Note: the PDK is modified. The flow below ran on ASAP7 with modified .lib files, in which the cells' delays, pin capacitances and power were randomly rescaled. The results are therefore not those of the original ASAP7. The other PDK files (.lef, .gds, wire RC) are unchanged.

File: config.mk
export PLATFORM = asap7
export DESIGN_NAME = note_stepper
export DESIGN_NICKNAME = d
export VERILOG_FILES = /design/src/rtl/note_stepper.sv
export SDC_FILE = /design/constraint.sdc
export NUM_CORES = 1
export LEC_CHECK = 0
export BUFFER_PORTS_ARGS = -buffer_cell BUFx4_ASAP7_75t_R
export CAP_MARGIN = 0
export CORE_UTILIZATION = 62
export CORNER = TC
export DETAILED_ROUTE_END_ITERATION = 12
export PLACE_DENSITY = 0.91
export SLEW_MARGIN = 20
export SYNTH_ARGS = -nofsm -noshare
export SYNTH_HDL_FRONTEND = slang
export SYNTH_SLANG_ARGS = --single-unit
export TC_NLDM_LIB_FILES = /design/modified/asap7sc7p5t_AO_RVT_TT_nldm_211120.lib /design/modified/asap7sc7p5t_INVBUF_RVT_TT_nldm_220122.lib /design/modified/asap7sc7p5t_OA_RVT_TT_nldm_211120.lib /design/modified/asap7sc7p5t_SIMPLE_RVT_TT_nldm_211120.lib /design/modified/asap7sc7p5t_SEQ_RVT_TT_nldm_220123.lib
File: constraint.sdc
# times in ps, capacitances in fF
create_clock -name i_clk -period 570 [get_ports i_clk]
set_input_delay 85.5 -clock i_clk [delete_from_list [all_inputs] [get_ports i_clk]]
set_output_delay 85.5 -clock i_clk [all_outputs]
set_load 1 [all_outputs]
File: src/rtl/note_stepper.sv
// Note-period stepper: divides the clock to a 1 ms base and pulses o_step once per
// latched timeunit, tracking song position. Define NOTE_STEPPER_FASTSIM_EN to drop the prescaler (1 cycle = 1 ms).
module note_stepper #(
  parameter int unsigned CLK_FREQ_HZ = 50_000_000,
  parameter int unsigned STEP_W      = 8,
  parameter int unsigned SONG_LEN    = 200
) (
  input  logic              i_clk,
  input  logic              i_rst_n,
  input  logic              i_start,
  input  logic              i_pause,
  input  logic [9:0]        i_timeunit,
  output logic              o_step,
  output logic [STEP_W-1:0] o_step_idx,
  output logic              o_running,
  output logic              o_paused,
  output logic              o_done
);

  typedef enum logic [1:0] {S_IDLE, S_RUN, S_PAUSE, S_DONE} state_t;

  state_t            r_state, w_state_nxt;
  logic [9:0]        r_ms_cnt, w_ms_nxt;
  logic [9:0]        r_tu_lat, w_tu_nxt, w_tu_load;
  logic [STEP_W-1:0] r_step_idx, w_idx_nxt, w_idx_inc;
  logic              r_step, w_step_nxt;
  logic              w_tick;
  logic              w_advance;
  logic              w_hit;

  // Resuming from PAUSE counts on the same edge, so pause costs exactly its own cycles.
  assign w_advance = !i_start && !i_pause && (r_state == S_RUN || r_state == S_PAUSE);
  assign w_tu_load = (i_timeunit == 10'd0) ? 10'd1 : i_timeunit;
  assign w_hit     = w_advance && w_tick && (r_ms_cnt == r_tu_lat - 10'd1);
  assign w_idx_inc = r_step_idx + 1'b1;

`ifdef NOTE_STEPPER_FASTSIM_EN
  assign w_tick = 1'b1;
`else
  localparam int unsigned DIV   = CLK_FREQ_HZ / 1000;
  localparam int unsigned PRE_W = (DIV > 1) ? $clog2(DIV) : 1;

  logic [PRE_W-1:0] r_pre;

  assign w_tick = (r_pre == PRE_W'(DIV - 1));

  always_ff @(posedge i_clk or negedge i_rst_n) begin
    if (!i_rst_n) begin
      r_pre <= '0;
    end else if (i_start) begin
      r_pre <= '0;
    end else if (w_advance) begin
      r_pre <= w_tick ? '0 : r_pre + 1'b1;
    end
  end
`endif

  always_comb begin
    w_state_nxt = r_state;
    w_ms_nxt    = r_ms_cnt;
    w_tu_nxt    = r_tu_lat;
    w_idx_nxt   = r_step_idx;
    w_step_nxt  = 1'b0;
    if (i_start) begin
      w_state_nxt = S_RUN;
      w_ms_nxt    = '0;
      w_idx_nxt   = '0;
      w_tu_nxt    = w_tu_load;
    end else begin
      if (r_state == S_RUN && i_pause)
        w_state_nxt = S_PAUSE;
      if (r_state == S_PAUSE && !i_pause)
        w_state_nxt = S_RUN;
      if (w_hit) begin
        w_ms_nxt   = '0;
        w_step_nxt = 1'b1;
        w_idx_nxt  = w_idx_inc;
        w_tu_nxt   = w_tu_load;
        if (w_idx_inc == STEP_W'(SONG_LEN))
          w_state_nxt = S_DONE;
      end else if (w_advance && w_tick) begin
        w_ms_nxt = r_ms_cnt + 10'd1;
      end
    end
  end

  always_ff @(posedge i_clk or negedge i_rst_n) begin
    if (!i_rst_n) begin
      r_state    <= S_IDLE;
      r_ms_cnt   <= '0;
      r_tu_lat   <= 10'd1;
      r_step_idx <= '0;
      r_step     <= 1'b0;
    end else begin
      r_state    <= w_state_nxt;
      r_ms_cnt   <= w_ms_nxt;
      r_tu_lat   <= w_tu_nxt;
      r_step_idx <= w_idx_nxt;
      r_step     <= w_step_nxt;
    end
  end

  assign o_step     = r_step;
  assign o_step_idx = r_step_idx;
  assign o_running  = (r_state == S_RUN);
  assign o_paused   = (r_state == S_PAUSE);
  assign o_done     = (r_state == S_DONE);

endmodule

File: asap7_excerpts/config.mk
# Excerpt of asap7/config.mk
# A value set with ?= is a default, which the design's own settings replace.
export DONT_USE_CELLS          = *x1p*_ASAP7* *xp*_ASAP7*
export DONT_USE_CELLS          += SDF* ICG*
export IO_PLACER_H             ?= M4
export IO_PLACER_V             ?= M5
export MIN_ROUTING_LAYER       ?= M2
export MIN_CLK_ROUTING_LAYER   ?= M4
export MAX_ROUTING_LAYER       ?= M7
File: asap7_excerpts/tech.lef
# Excerpt of asap7/lef/asap7_tech_1x_201209.lef
LAYER M1
  TYPE ROUTING ;
  DIRECTION VERTICAL ;
  PITCH 0.036 ;
  WIDTH 0.018 ;
END M1
LAYER M2
  TYPE ROUTING ;
  DIRECTION HORIZONTAL ;
  WIDTH 0.018 ;
  PITCH 0.045 0.036 ;
END M2
LAYER M3
  TYPE ROUTING ;
  DIRECTION VERTICAL ;
  PITCH 0.036 ;
  WIDTH 0.018 ;
END M3
LAYER M4
  TYPE ROUTING ;
  DIRECTION HORIZONTAL ;
  PITCH 0.048 ;
  WIDTH 0.024 ;
END M4
LAYER M5
  TYPE ROUTING ;
  DIRECTION VERTICAL ;
  PITCH 0.048 ;
  WIDTH 0.024 ;
END M5
LAYER M6
  TYPE ROUTING ;
  DIRECTION HORIZONTAL ;
  PITCH 0.064 ;
  WIDTH 0.032 ;
END M6
LAYER M7
  TYPE ROUTING ;
  DIRECTION VERTICAL ;
  PITCH 0.064 ;
  WIDTH 0.032 ;
  TYPE ROUTING ;
  DIRECTION VERTICAL ;
END M7
# Excerpt of asap7/lef/asap7sc7p5t_28_R_1x_220121a.lef
SITE asap7sc7p5t
  CLASS CORE ;
  SIZE 0.054 BY 0.270 ;
END asap7sc7p5t
File: asap7_excerpts/setRC.tcl
# Excerpt of asap7/setRC.tcl
# Resistance in kohm and capacitance in fF, per um of wire. Final timing uses extracted values instead.
set_layer_rc -layer M2 -resistance 4.62311E-02 -capacitance 1.84542E-01
set_layer_rc -layer M3 -resistance 3.63251E-02 -capacitance 1.53955E-01
set_layer_rc -layer M4 -resistance 2.03083E-02 -capacitance 1.89434E-01
set_layer_rc -layer M5 -resistance 1.93005E-02 -capacitance 1.71593E-01
set_layer_rc -layer M6 -resistance 1.18619E-02 -capacitance 1.76146E-01
set_layer_rc -layer M7 -resistance 1.25311E-02 -capacitance 1.47030E-01
set_wire_rc -signal -resistance 3.23151E-02 -capacitance 1.73323E-01
set_wire_rc -clock -resistance 5.13971E-02 -capacitance 1.44549E-01
File: asap7_excerpts/modified/cells.lib
/* modified .lib (not the original values) */
/* An excerpt, not the whole library; the values are the modified ones that the flow read. Cells:
   for some kinds of gate, the type with the most instances after synthesis (run 1). It also covers
   part of the worst setup path after layout (run 1). Delay tables are given for some arcs of that
   path, cut to the rows and columns near its slews and loads. Of an arc's conditions, only those
   that set its delay on the path are kept. Further tables are examples, with their first few index
   points only. All files have the units and conditions of the first. Everything else is left out.
   */
/* /design/modified/asap7sc7p5t_AO_RVT_TT_nldm_211120.lib (modified) */
library (asap7sc7p5t_AO_RVT_TT_nldm_211120) {
  delay_model : table_lookup;
  capacitive_load_unit (1,ff);
  leakage_power_unit : "1pW";
  time_unit : "1ps";
  voltage_unit : "1V";
  input_threshold_pct_fall : 50;
  input_threshold_pct_rise : 50;
  nom_voltage : 0.7;
  output_threshold_pct_fall : 50;
  output_threshold_pct_rise : 50;
  slew_lower_threshold_pct_fall : 10;
  slew_lower_threshold_pct_rise : 10;
  slew_upper_threshold_pct_fall : 90;
  slew_upper_threshold_pct_rise : 90;
  lu_table_template (delay_template_7x7_x1) {
    variable_1 : input_net_transition;
    variable_2 : total_output_net_capacitance;
  }
  cell (AO21x1_ASAP7_75t_R) {
    area : 0.08748;
    leakage_power () {
      value : 308.186;
    }
    pin (Y) {
      direction : output;
      function : "(A1 * A2) + (B)";
      timing () {
        related_pin : "A1";
        timing_sense : positive_unate;
        timing_type : combinational;
        cell_rise (delay_template_7x7_x1) {
          index_1 ("5, 10, 20");
          index_2 ("0.72, 1.44, 2.88");
          values ( \
            "8.41425, 10.0657, 13.0667", \
            "8.97335, 10.6241, 13.6222", \
            "10.0003, 11.6528, 14.6571" \
          );
        }
      }
    }
    pin (A1) {
      direction : input;
      capacitance : 0.639429;
    }
    pin (A2) {
      direction : input;
      capacitance : 0.655523;
    }
    pin (B) {
      direction : input;
      capacitance : 0.656348;
    }
  }
}
/* /design/modified/asap7sc7p5t_INVBUF_RVT_TT_nldm_220122.lib (modified) */
library (asap7sc7p5t_INVBUF_RVT_TT_nldm_211120) {
  lu_table_template (delay_template_7x7_x1) {
    variable_1 : input_net_transition;
    variable_2 : total_output_net_capacitance;
  }
  cell (BUFx2_ASAP7_75t_R) {
    area : 0.0729;
    leakage_power () {
      value : 312.416;
    }
    pin (Y) {
      direction : output;
      function : "A";
      timing () {
        related_pin : "A";
        timing_sense : positive_unate;
        timing_type : combinational;
        cell_rise (delay_template_7x7_x1) {
          index_1 ("5, 10");
          index_2 ("1.44, 2.88");
          values ( \
            "10.969, 13.1166", \
            "12.1204, 14.2229" \
          );
        }
      }
    }
    pin (A) {
      direction : input;
      capacitance : 0.764019;
    }
  }
  cell (INVx1_ASAP7_75t_R) {
    area : 0.04374;
    leakage_power () {
      value : 72.1339;
    }
    pin (Y) {
      direction : output;
      function : "!A";
      timing () {
        related_pin : "A";
        timing_sense : negative_unate;
        timing_type : combinational;
        cell_rise (delay_template_7x7_x1) {
          index_1 ("5, 10");
          index_2 ("0.72, 1.44");
          values ( \
            "4.3515, 6.19999", \
            "5.4806, 7.31802" \
          );
        }
      }
    }
    pin (A) {
      direction : input;
      capacitance : 0.657124;
    }
  }
}
/* /design/modified/asap7sc7p5t_OA_RVT_TT_nldm_211120.lib (modified) */
library (asap7sc7p5t_OA_RVT_TT_nldm_211120) {
  lu_table_template (delay_template_7x7_x1) {
    variable_1 : input_net_transition;
    variable_2 : total_output_net_capacitance;
  }
  cell (OA211x2_ASAP7_75t_R) {
    area : 0.11664;
    leakage_power () {
      value : 196.473;
    }
    pin (Y) {
      direction : output;
      function : "(A1 * B * C) + (A2 * B * C)";
    }
    pin (A1) {
      direction : input;
      capacitance : 0.727257;
    }
    pin (A2) {
      direction : input;
      capacitance : 0.770193;
    }
    pin (B) {
      direction : input;
      capacitance : 0.58678;
    }
    pin (C) {
      direction : input;
      capacitance : 0.602636;
    }
  }
  cell (OA21x2_ASAP7_75t_R) {
    area : 0.10206;
    pin (Y) {
      direction : output;
      function : "(A1 * B) + (A2 * B)";
      timing () {
        related_pin : "A2";
        timing_sense : positive_unate;
        timing_type : combinational;
        cell_fall (delay_template_7x7_x1) {
          index_1 ("20, 40, 80");
          index_2 ("2.88, 5.76");
          values ( \
            "29.823, 35.2191", \
            "35.4993, 40.9182", \
            "43.8291, 49.4385" \
          );
        }
      }
    }
    pin (A1) {
      direction : input;
      capacitance : 0.826479;
    }
    pin (A2) {
      direction : input;
      capacitance : 0.871488;
    }
    pin (B) {
      direction : input;
      capacitance : 0.853254;
    }
  }
}
/* /design/modified/asap7sc7p5t_SIMPLE_RVT_TT_nldm_211120.lib (modified) */
library (asap7sc7p5t_SIMPLE_RVT_TT_nldm_211120) {
  lu_table_template (delay_template_7x7_x1) {
    variable_1 : input_net_transition;
    variable_2 : total_output_net_capacitance;
  }
  power_lut_template (power_template_7x7_x1) {
    variable_1 : input_transition_time;
    variable_2 : total_output_net_capacitance;
  }
  cell (AND3x1_ASAP7_75t_R) {
    area : 0.08748;
    leakage_power () {
      value : 194.467;
    }
    pin (Y) {
      direction : output;
      function : "(A * B * C)";
      internal_power () {
        related_pin : "C";
        rise_power (power_template_7x7_x1) {
          index_1 ("5, 10, 20");
          index_2 ("0.72, 1.44, 2.88");
          values ( \
            "0.120187, 0.12543, 0.131065", \
            "0.116235, 0.121238, 0.126906", \
            "0.110408, 0.114947, 0.117763" \
          );
        }
      }
    }
    pin (A) {
      direction : input;
      capacitance : 0.636935;
    }
    pin (B) {
      direction : input;
      capacitance : 0.597256;
    }
    pin (C) {
      direction : input;
      capacitance : 0.596473;
    }
  }
  cell (AND5x2_ASAP7_75t_R) {
    area : 0.2916;
    pin (Y) {
      direction : output;
      function : "(A * B * C * D * E)";
      timing () {
        related_pin : "D";
        timing_sense : positive_unate;
        timing_type : combinational;
        cell_rise (delay_template_7x7_x1) {
          index_1 ("40, 80");
          index_2 ("5.76, 11.52");
          values ( \
            "45.0963, 55.597", \
            "49.3938, 60.0828" \
          );
        }
      }
    }
    pin (A) {
      direction : input;
      capacitance : 1.07721;
    }
    pin (B) {
      direction : input;
      capacitance : 1.02489;
    }
    pin (C) {
      direction : input;
      capacitance : 1.05604;
    }
    pin (D) {
      direction : input;
      capacitance : 1.02343;
    }
    pin (E) {
      direction : input;
      capacitance : 1.00973;
    }
  }
  cell (MAJx2_ASAP7_75t_R) {
    area : 0.13122;
    leakage_power () {
      value : 230.07;
    }
    pin (Y) {
      direction : output;
      function : "(A * B) + (A * C) + (B * C)";
      timing () {
        related_pin : "A";
        timing_sense : positive_unate;
        timing_type : combinational;
        cell_rise (delay_template_7x7_x1) {
          index_1 ("5, 10, 20");
          index_2 ("1.44, 2.88");
          values ( \
            "20.7162, 24.3922", \
            "22.1264, 25.7951", \
            "25.2186, 28.873" \
          );
        }
      }
    }
    pin (A) {
      direction : input;
      capacitance : 0.723118;
    }
    pin (B) {
      direction : input;
      capacitance : 1.36453;
    }
    pin (C) {
      direction : input;
      capacitance : 1.1604;
    }
  }
  cell (NAND2x1_ASAP7_75t_R) {
    area : 0.08748;
    leakage_power () {
      value : 125.905;
    }
    pin (Y) {
      direction : output;
      function : "(!A) + (!B)";
      timing () {
        related_pin : "A";
        timing_sense : negative_unate;
        timing_type : combinational;
        cell_rise (delay_template_7x7_x1) {
          index_1 ("5, 10, 20");
          index_2 ("0.72, 1.44");
          values ( \
            "6.74512, 8.67185", \
            "7.86013, 9.8501", \
            "10.238, 12.1904" \
          );
        }
      }
    }
    pin (A) {
      direction : input;
      capacitance : 1.36645;
    }
    pin (B) {
      direction : input;
      capacitance : 1.36666;
    }
  }
  cell (NOR3x1_ASAP7_75t_R) {
    area : 0.16038;
    leakage_power () {
      value : 135.845;
    }
    pin (Y) {
      direction : output;
      function : "(!A * !B * !C)";
      timing () {
        related_pin : "A";
        timing_sense : negative_unate;
        timing_type : combinational;
        cell_rise (delay_template_7x7_x1) {
          index_1 ("5, 10");
          index_2 ("0.72, 1.44");
          values ( \
            "5.22311, 6.92613", \
            "5.99076, 7.741" \
          );
        }
      }
    }
    pin (A) {
      direction : input;
      capacitance : 1.36847;
    }
    pin (B) {
      direction : input;
      capacitance : 1.32934;
    }
    pin (C) {
      direction : input;
      capacitance : 1.28461;
    }
  }
  cell (OR3x1_ASAP7_75t_R) {
    area : 0.08748;
    leakage_power () {
      value : 233.136;
    }
    pin (Y) {
      direction : output;
      function : "(A) + (B) + (C)";
    }
    pin (A) {
      direction : input;
      capacitance : 0.715726;
    }
    pin (B) {
      direction : input;
      capacitance : 0.669205;
    }
    pin (C) {
      direction : input;
      capacitance : 0.669551;
    }
  }
  cell (OR5x2_ASAP7_75t_R) {
    area : 0.13122;
    pin (Y) {
      direction : output;
      function : "(A) + (B) + (C) + (D) + (E)";
      timing () {
        related_pin : "B";
        timing_sense : positive_unate;
        timing_type : combinational;
        cell_fall (delay_template_7x7_x1) {
          index_1 ("5, 10");
          index_2 ("11.52, 23.04");
          values ( \
            "46.072, 59.1041", \
            "46.741, 59.7836" \
          );
        }
      }
    }
    pin (A) {
      direction : input;
      capacitance : 0.625697;
    }
    pin (B) {
      direction : input;
      capacitance : 0.568068;
    }
    pin (C) {
      direction : input;
      capacitance : 0.565837;
    }
    pin (D) {
      direction : input;
      capacitance : 0.567674;
    }
    pin (E) {
      direction : input;
      capacitance : 0.612494;
    }
  }
  cell (TIEHIx1_ASAP7_75t_R) {
    area : 0.04374;
    leakage_power () {
      value : 2.12194;
    }
    pin (H) {
      direction : output;
      function : "1";
    }
  }
  cell (XNOR2x2_ASAP7_75t_R) {
    area : 0.16038;
    leakage_power () {
      value : 293.306;
    }
    pin (Y) {
      direction : output;
      function : "(A * B) + (!A * !B)";
      timing () {
        related_pin : "A";
        timing_sense : negative_unate;
        timing_type : combinational;
        when : "!B";
        cell_fall (delay_template_7x7_x1) {
          index_1 ("20, 40");
          index_2 ("1.44, 2.88");
          values ( \
            "18.8842, 20.6559", \
            "21.1681, 22.9422" \
          );
        }
      }
      internal_power () {
        related_pin : "B";
        when : "!A";
        rise_power (power_template_7x7_x1) {
          index_1 ("5, 10");
          index_2 ("1.44, 2.88");
          values ( \
            "0.68067, 0.691565", \
            "0.675167, 0.685611" \
          );
        }
      }
    }
    pin (A) {
      direction : input;
      capacitance : 1.02129;
    }
    pin (B) {
      direction : input;
      capacitance : 0.987365;
    }
  }
}
/* /design/modified/asap7sc7p5t_SEQ_RVT_TT_nldm_220123.lib (modified) */
library (asap7sc7p5t_SEQ_RVT_TT_nldm_220123) {
  lu_table_template (delay_template_7x7) {
    variable_1 : input_net_transition;
    variable_2 : total_output_net_capacitance;
  }
  power_lut_template (passive_power_template_7x1) {
    variable_1 : input_transition_time;
  }
  cell (DFFASRHQNx1_ASAP7_75t_R) {
    area : 0.37908;
    leakage_power () {
      value : 683.875;
    }
    pin (QN) {
      direction : output;
      function : "IQN";
      timing () {
        related_pin : "CLK";
        timing_sense : non_unate;
        timing_type : rising_edge;
        cell_rise (delay_template_7x7) {
          index_1 ("20, 40");
          index_2 ("5.76, 11.52");
          values ( \
            "68.1996, 87.8818", \
            "72.7178, 92.3805" \
          );
        }
      }
    }
    pin (CLK) {
      direction : input;
      capacitance : 0.541592;
      internal_power () {
        when : "(!D * !RESETN * !SETN * !QN)";
        rise_power (passive_power_template_7x1) {
          index_1 ("5, 10");
          values ( \
            "0.363139, 0.359187" \
          );
        }
      }
    }
    pin (D) {
      direction : input;
      capacitance : 0.657164;
    }
    pin (RESETN) {
      direction : input;
      capacitance : 0.865554;
    }
    pin (SETN) {
      direction : input;
      capacitance : 1.26296;
    }
    ff (IQN,IQNN) {
      clear : "!SETN";
      clocked_on : "CLK";
      next_state : "!D";
      preset : "!RESETN";
    }
  }
}
The following results are with the modified .lib, not the original.
Use of the excerpt's cells after synthesis (run 1) --
Instances and area:
- DFFASRHQNx1 | count 47, total area 17.817 um^2
- INVx1 | count 35, total area 1.531 um^2
- AND3x1 | count 18, total area 1.575 um^2
- OR3x1 | count 17, total area 1.487 um^2
- AO21x1 | count 15, total area 1.312 um^2
- XNOR2x2 | count 14, total area 2.245 um^2
- NAND2x1 | count 14, total area 1.225 um^2
- OA211x2 | count 12, total area 1.400 um^2
- OA21x2 | count 9, total area 0.919 um^2
- NOR3x1 | count 7, total area 1.123 um^2
- BUFx2 | count 7, total area 0.510 um^2
- AND5x2 | count 2, total area 0.583 um^2
- MAJx2 | count 2, total area 0.262 um^2
- OR5x2 | count 1, total area 0.131 um^2
- TIEHIx1 | count 1, total area 0.044 um^2
- types not in the excerpt (24) | count 118, total area 13.734 um^2
- total | count 319, total area 45.898 um^2

Worst setup path after layout (run 1), arc by arc --
With extracted wires. A load is pins plus wire; the timer also models wire resistance, so a delay can differ from the table's value at that load.
Start of the path: path kind register -> register, launch clock arrival 37.0 ps
Arc by arc:
- DFFASRHQNx1 | timing arc CLK->QN, edge in and out rise->rise, wire delay to the input 0.0 ps, input slew 27.8 ps, fanout 6, output load 6.34 fF, arc delay 71.6 ps
- AND5x2 | timing arc D->Y, edge in and out rise->rise, wire delay to the input 1.0 ps, input slew 56.7 ps, fanout 7, output load 6.41 fF, arc delay 47.9 ps
- AND3x2 | timing arc C->Y, edge in and out rise->rise, wire delay to the input 0.2 ps, input slew 31.4 ps, fanout 4, output load 4.25 fF, arc delay 32.3 ps
- XNOR2x2 | timing arc A->Y, edge in and out rise->fall, wire delay to the input 0.4 ps, input slew 22.3 ps, fanout 1, output load 1.06 fF, arc delay 18.6 ps
- OR5x2 | timing arc B->Y, edge in and out fall->fall, wire delay to the input 0.2 ps, input slew 5.2 ps, fanout 22, output load 21.17 fF, arc delay 55.3 ps
- OA21x2 | timing arc A2->Y, edge in and out fall->fall, wire delay to the input 2.0 ps, input slew 58.0 ps, fanout 7, output load 4.95 fF, arc delay 42.9 ps
- AND2x2 | timing arc A->Y, edge in and out fall->fall, wire delay to the input 0.6 ps, input slew 23.8 ps, fanout 1, output load 0.72 fF, arc delay 20.1 ps
At the end point: arrival 330.1 ps, data required time 605.3 ps, slack 275.2 ps

The following results are with the modified .lib, not the original.
==> results of run 1 <==
==> sequential cells by signal (all words and copies together), names as in the netlist <==
signal,flops
o_step,1
r_ms_cnt,10
r_tu_lat,10
r_pre,16
o_step_idx,8
r_state,2
==> final cells by class <==
class | count | area share
timing repair buffer | 25 | 0.04909
clock buffer | 7 | 0.01318
tap | 62 | 0.03478
multi-input combinational | 225 | 0.4912
inverter | 35 | 0.02945
sequential | 47 | 0.3428
tie | 47 | 0.03955
==> per-layer routing <==
| metal | vias to the layer above | GRT usage |
|---|---|---|
| M5 | 0 | 0.01623 |
| M1 | 1218 | - |
| M7 | - | 0 |
| M6 | 0 | 0 |
| M4 | 11 | 0.02141 |
| M3 | 176 | 0.2045 |
| M2 | 1762 | 0.1988 |
==> power breakdown <==
| part | internal [mW] | switching, mW | leakage (nW) | total [mW] |
|---|---|---|---|---|
| combinational | 0.0215 | 0.0227 | 52.7 | 0.0442 |
| sequential | 0.0840 | 0.00474 | 16.6 | 0.0887 |
| clock | 0.0239 | 0.0344 | 1.80 | 0.0583 |
==> critical path, stage by stage, from the launching register on <==
cell,delay [ps]
DFFASRHQNx1,72
AND5x2,48
AND3x2,32
XNOR2x2,19
OR5x2,55
OA21x2,43
AND2x2,20
==> final timing paths <==
kind | to | startpoint | depth (start not counted)
worst max-delay path | r_ms_cnt[4] | r_tu_lat[3] | 6
worst min-delay path | o_step_idx[3] | o_step_idx[3] | 1
worst max register to register | r_ms_cnt[4] | r_tu_lat[3] | 6
worst min register to register | o_step_idx[3] | o_step_idx[3] | 1
max in group asynchronous | r_tu_lat[0] | i_rst_n | 1
min in group asynchronous | r_tu_lat[4] | i_rst_n | 1
==> Yosys cell counts, drive strengths merged <==
library cell  number  area, µm²
OA21               9     0.9185
OAI22              1     0.1458
AO21              15      1.312
OR4               13      1.356
BUF               11     0.9769
AND5               4     0.8165
TIEHI              1    0.04374
AOI22              1     0.1458
AND2              17      1.487
AO211              1     0.2333
AOI211             4     0.6998
OA31               1     0.2187
AND4               5     0.5103
AND3              19      1.677
NOR3               7      1.123
AOI21              2     0.2333
XOR2              14      2.245
AOI221             2     0.4082
OA211             12      1.400
OR5               13      1.531
OAI21             10      1.166
NAND2             14      1.225
DFFASRHQN         47      17.82
NAND3              1     0.1604
XNOR2             14      2.245
MAJ                2     0.2624
OR2               16      1.400
NOR2               8     0.7582
OR3               17      1.487
AO22               1     0.1312
AO32               2     0.2333
INV               35      1.531
==> cell families after synthesis <==
| group | after synthesis | synth area share |
|---|---|---|
| and+or+nand+nor | 134 | 0.2948 |
| adders and majority gates | 2 | 0.005718 |
| other | 1 | 0.0009530 |
| AOI/OAI and AO/OA | 61 | 0.1579 |
| xor gates and xnor gates | 28 | 0.09784 |
| DFF | 47 | 0.3882 |
| buffers and inverters | 46 | 0.05464 |
==> per-stage QoR <==
stage / std cells / cell area [µm²] / worst slack (ps) / util / power, mW
floorplan: 365 / 47.91 / 303.6 / - / 0.1275
global placement: 441 / 51.29 / 258.6 / 0.7183 / 0.1348
detailed placement: 441 / 51.29 / 254.9 / 0.7183 / 0.1354
CTS: 448 / 51.98 / 276.8 / 0.7278 / 0.1914
global route: 448 / 51.98 / 269.3 / 0.7278 / 0.1959
finish: 448 / 51.98 / 275.2 / 0.7278 / 0.1912
==> impl_metrics.tcl, run 1 <==
set metrics [dict create \
    fin_crit_sh 0.5172 \
    syn_to_final_growth_pct 13.25 \
    finalSetupViolCount 0 \
    postCtsSetupRepairBufs 0 \
    cts_buffers 5 \
    cp_data_arrival_time_ps 330 \
    irDropWorstVdd_v 0.001358 \
    grt_pass1_wl_um 1349 \
    gp_congestion 0.5423 \
    start_util 0.6427 \
    cts-hold-fix-buffers 0 \
    ioPinCount 26 \
    drv_cap 0 \
    top_layer "M5" \
    core_region_area_um2 71.41 \
    wirelength_um 806 \
    rsz0062_at_grt "no" \
    worstSetupEndpointType "flip-flop" \
    synthDistinctLibCells 39 \
    die_h_um 10.60 \
    grt_overflow 0 \
    multi_input_area_um2 25.53 \
    drtIter0Drc 74 \
    status "finished, final reports clean" \
    fin_skew_ps 5.336 \
    grt_use_total 0.09129 \
    grt_pass1_vias 2982 \
    cp-start-kind "flip-flop" \
    tightest_slew_ps 130.2 \
    avgSynthCellArea_um2 0.1439 \
    seq_area_frac_synth 0.3882 \
    htreeDepth 2 \
    ys_ff_latch 47 \
    m4_length_um 67 \
    m2Wirelength_um 280 \
    dp_hpwl_um 607.7 \
    m3_length_um 449 \
    clockRootBuffer "BUFx2" \
    finalCriticalPeriod_ps 294.8 \
    syn_inst 319 \
    r2r_slack_ps 275 \
    viasPerCell 7.069 \
    dr_total_vias 3167 \
    ff_latch_area_um2 17.82 \
    setup_tns_ps 0 \
    yosys_warnings 1 \
    ant_nets 0 \
    cts_resized 0 \
    fmax_ghz 3.392 \
    crit_fanout 22 \
    post_drt_wl_per_cell_um 1.799 \
    nets 400 \
    numClockSinks 47 \
    required_ps 605 \
    cellPowerDensity_nw_per_um2 3679 \
    core.rowCount 31 \
    p_leak_nw 71.14 \
    layout-drive-gt1-share 0.3238 \
    mostFrequentLayoutCells "DFFASRHQNx1 (47), TIEHIx1 (47), INVx1 (35), BUFx4 (25), AND3x1 (18)" \
    final-hold-violation-count 0 \
    first_pass_iters 4 \
    antenna_cells 0 \
    report.final.slew_viol_count 0 \
    clockBufferDepth 2 \
    cts.clk_slew.worst_paths_ps 30 \
    drc 0 \
    num-fill-cells 345 \
    fp.dieArea_um2 112.4 \
    cts_tree "built" \
    relSlewSlack 0.5931 \
    hold_class "reg -> reg" \
    whs_ps 48.82 \
    clk_latency_ps 39 \
    chipWidth_um 10.60 \
    grt_max_degree 48 \
    syn-cell-area_um2 45.90 \
    critPathKind "reg -> reg" \
    port_buffers 25 \
]
No activity file was read; power rests on OpenSTA's default activity.
==> inputs of run 2 (changes only) <==
--- a/config.mk
+++ b/config.mk
@@ -5,12 +5,13 @@
 export SDC_FILE = /design/constraint.sdc
 export NUM_CORES = 1
 export LEC_CHECK = 0
+export ABC_AREA = 1
 export BUFFER_PORTS_ARGS = -buffer_cell BUFx4_ASAP7_75t_R
 export CAP_MARGIN = 0
-export CORE_UTILIZATION = 62
+export CORE_UTILIZATION = 55
 export CORNER = TC
 export DETAILED_ROUTE_END_ITERATION = 12
-export PLACE_DENSITY = 0.91
+export PLACE_DENSITY = 0.85
 export SLEW_MARGIN = 20
 export SYNTH_ARGS = -nofsm -noshare
 export SYNTH_HDL_FRONTEND = slang
==> constraint.sdc (replaced) <==
# times in ps, capacitances in fF
create_clock -name i_clk -period 270 [get_ports i_clk]
set_input_delay 40.5 -clock i_clk [delete_from_list [all_inputs] [get_ports i_clk]]
set_output_delay 40.5 -clock i_clk [all_outputs]
set_load 1 [all_outputs]
The following results are with the modified .lib, not the original.
==> run 2 against run 1 <==
  * Critical path depth grew 4
  * Register-to-register slack lost 260 ps
  * Critical path type unchanged
  * Synthesized area grew 4.4%
  * Utilization shrank 8.3 points
  * Via count shrank 9.4%
  * Clock power grew 97%
  * Critical endpoint is now r_tu_lat[2]
  * Global-route usage shrank 1.5 points
  * Final cell count grew 8.5%
  * Total power grew 110%
  * Combinational power grew 110%
  * Wire length shrank 11%
==> impl_metrics.tcl, run 2 <==
set metrics [dict create \
    status "finished, final reports clean" \
    gp_congestion 0.5533 \
    m4_length_um 47 \
    chipWidth_um 11.33 \
    pwr-share-comb 0.232 \
    cp-start-kind "flip-flop" \
    worstSetupEndpointType "flip-flop" \
    fin_skew_ps 5.841 \
    required_ps 295 \
    synth_flop_cell "DFFASRHQNx1" \
    grt_use_total 0.07598 \
    postCtsSetupRepairBufs 0 \
    cp_data_arrival_time_ps 281 \
    worst_path_max_delay_cell "DFFASRHQNx1" \
    critPathTopFamily "simple AND/OR/NAND/NOR gates" \
    hold_class "in -> async" \
    seq_power_share 0.482 \
    final_common_cell "NOR2x1" \
    worstSetupStartpoint "r_tu_lat[1]" \
    fmax_ghz 3.902 \
    switching_share 0.3471 \
    clk_latency_ps 40 \
    largestRegisters "r_pre x16, r_ms_cnt x10, r_tu_lat x10" \
    dr_total_vias 2870 \
    path_buf_inv 1 \
    relSlewSlack 0.7045 \
    core.rowCount 34 \
    cts_resized 0 \
    final_area_um2 55.00 \
    largest_reg_flops 16 \
    finalCriticalPeriod_ps 256.3 \
    m2Wirelength_um 273 \
    syn-cell-area_um2 47.90 \
    nets 431 \
    layout-drive-gt1-share 0.2297 \
    ant_nets 0 \
    ioPinCount 26 \
    tightest_slew_ps 94.57 \
    switchingPower_uw 139.9 \
    cts_tree "built" \
    critPathKind "reg -> reg" \
    top_layer "M5" \
    synth_comb_area_leader "simple AND/OR/NAND/NOR gates" \
    core_region_area_um2 85.26 \
    mostFrequentLayoutCells "NOR2x1 (74), INVx1 (51), DFFASRHQNx1 (47), TIEHIx1 (47), NAND2x1 (27)" \
    yosys.area.top_type "DFFASRHQNx1" \
    drv_cap 0 \
    dp_hpwl_um 573 \
    multi_input_area_um2 27.03 \
    numClockSinks 47 \
    viasPerCell 5.905 \
    synth-compound-area-share 0.1592 \
    synth_xor_xnor_area_share 0.09802 \
    irDropWorstVdd_v 0.002366 \
    yosysMostFrequentCell "NOR2x1" \
    worstPathCellList "NAND2x2, NOR2x2, NAND2x1, XOR2x2, NAND2x2, NOR3x2, AOI21x1, BUFx6f, NOR2x1, AOI21x1" \
    rsz0062_at_grt "no" \
    cts_buffers 5 \
    seq_area_frac_synth 0.3720 \
    first_pass_iters 4 \
    clockRootBuffer "BUFx2" \
    yosys_warnings 1 \
    drtIter0Drc 42 \
    p_leak_nw 69.24 \
    fin_crit_sh 0.9493 \
    worstReg2RegStart "r_tu_lat[1]" \
    grt_max_degree 48 \
    regMostFlops "r_pre" \
    cts.clk_slew.worst_paths_ps 30 \
    finalSetupViolCount 0 \
    clockBufferDepth 2 \
    setup_tns_ps 0 \
    synth-simple-area-share 0.3072 \
    grt_pass1_wl_um 1277 \
    cellPowerDensity_nw_per_um2 7326 \
    ys_ff_latch 47 \
    ff_latch_area_um2 17.82 \
    die_h_um 11.33 \
    report.final.slew_viol_count 0 \
    antenna_cells 0 \
    fp.dieArea_um2 128.4 \
    syn_to_final_growth_pct 14.83 \
    avgSynthCellArea_um2 0.1413 \
    synthArstFlopShare 1.000 \
    p_int_uw 263.0 \
    htreeDepth 2 \
    pwr-share-clk 0.286 \
    cts-hold-fix-buffers 0 \
    synth.top_cells.by_area "DFFASRHQNx1 (37%), NOR2x1 (14%), XOR2x2 (7.0%), NAND2x1 (4.9%), AOI21x1 (4.9%)" \
    final-hold-violation-count 0 \
    syn_inst 339 \
    synth_top_area_share 0.3720 \
    synth_adder_area_share 0 \
    m3_length_um 387 \
    critical_path.max_stage_delay_ps 76 \
    place_area_um2 54.35 \
    num-fill-cells 444 \
    start_util 0.5617 \
    post_drt_wl_per_cell_um 1.477 \
    grt_overflow 0 \
    crit_fanout 20 \
    drc 0 \
    wirelength_um 718 \
    synthDistinctLibCells 34 \
    port_buffers 25 \
    grt_pass1_vias 2900 \
    ys_top_cells_by_count "NOR2x1 (74), INVx1 (50), DFFASRHQNx1 (47), NAND2x1 (27), XOR2x2 (21)" \
]
## run 2: cell count changes in the layout (fill, tap and decap cells not counted), moves of 11 or more
cell	delta
AND2x2	-12
AND3x1	-12
AOI21x1	+18
INVx1	+16
NAND2x1	+13
NOR2x1	+67
OA211x2	-11
OR2x2	-13
OR3x1	-14
OR5x1	-11
## run 2: final cells by class
type,count,share of cell area
Clock buffer,6,0.009279
Clock inverter,2,0.002386
Inverter,51,0.04083
Multi-Input combinational cell,233,0.4915
Sequential cell,47,0.3240
Tap cell,68,0.03606
Tie cell,47,0.03738
Timing Repair Buffer,32,0.05859
## run 2: layer usage
layer,track usage,vias up
M1,-,1180
M2,0.1616,1584
M3,0.1700,94
M4,0.02152,12
M5,0.01399,0
M6,0,0
M7,0,-
## run 2: kinds of logic after synthesis
family,after synthesis
AOI/OAI and AO/OA,56
and+or+nand+nor,148
DFF,47
xor gates and xnor gates,29
buffers and inverters,58
other,1
## run 2: worst paths after layout
path / end / slack [ps] / cells after the start
max: r_tu_lat[2] / 14 / 10
min: r_ms_cnt[6] / 9 / 1
min in group i_clk: r_tu_lat[8] / 10 / 3
max in group asynchronous: r_tu_lat[0] / 221 / 1
max reg2reg: r_tu_lat[2] / 14 / 10
min reg2reg: r_tu_lat[8] / 42 / 1
## run 2: per-stage QoR
stage,std cells,total power [mW],hold WS [ps],utilization,setup slack [ps]
global placement,478,0.2929,43.80,0.6375,27.15
global route,486,0.4153,7.704,0.6450,3.954
detailed placement,478,0.2942,44.09,0.6375,21.92
CTS,486,0.4046,8.901,0.6450,14.61
finish,486,0.4029,9.261,0.6450,13.69
floorplan,385,0.2739,18.90,-,43.02
## run 2: power groups by stage
| stage | registers, mW | clock network [mW] | logic, mW |
|---|---|---|---|
| floorplan | 0.201 | 0 | 0.0732 |
| global placement | 0.200 | 0 | 0.0929 |
| detailed placement | 0.200 | 0 | 0.0938 |
| CTS | 0.194 | 0.116 | 0.0939 |
| global route | 0.195 | 0.122 | 0.0982 |
| finish | 0.194 | 0.115 | 0.0935 |
## run 2: worst reg2reg max path, stage delays in order, from the launching register on
cell and delay (ps):
DFFASRHQNx1 76, NAND2x2 20, NOR2x2 13, NAND2x1 13
XOR2x2 16, NAND2x2 11, NOR3x2 18, AOI21x1 28
BUFx6f 26, NOR2x1 15, AOI21x1 6
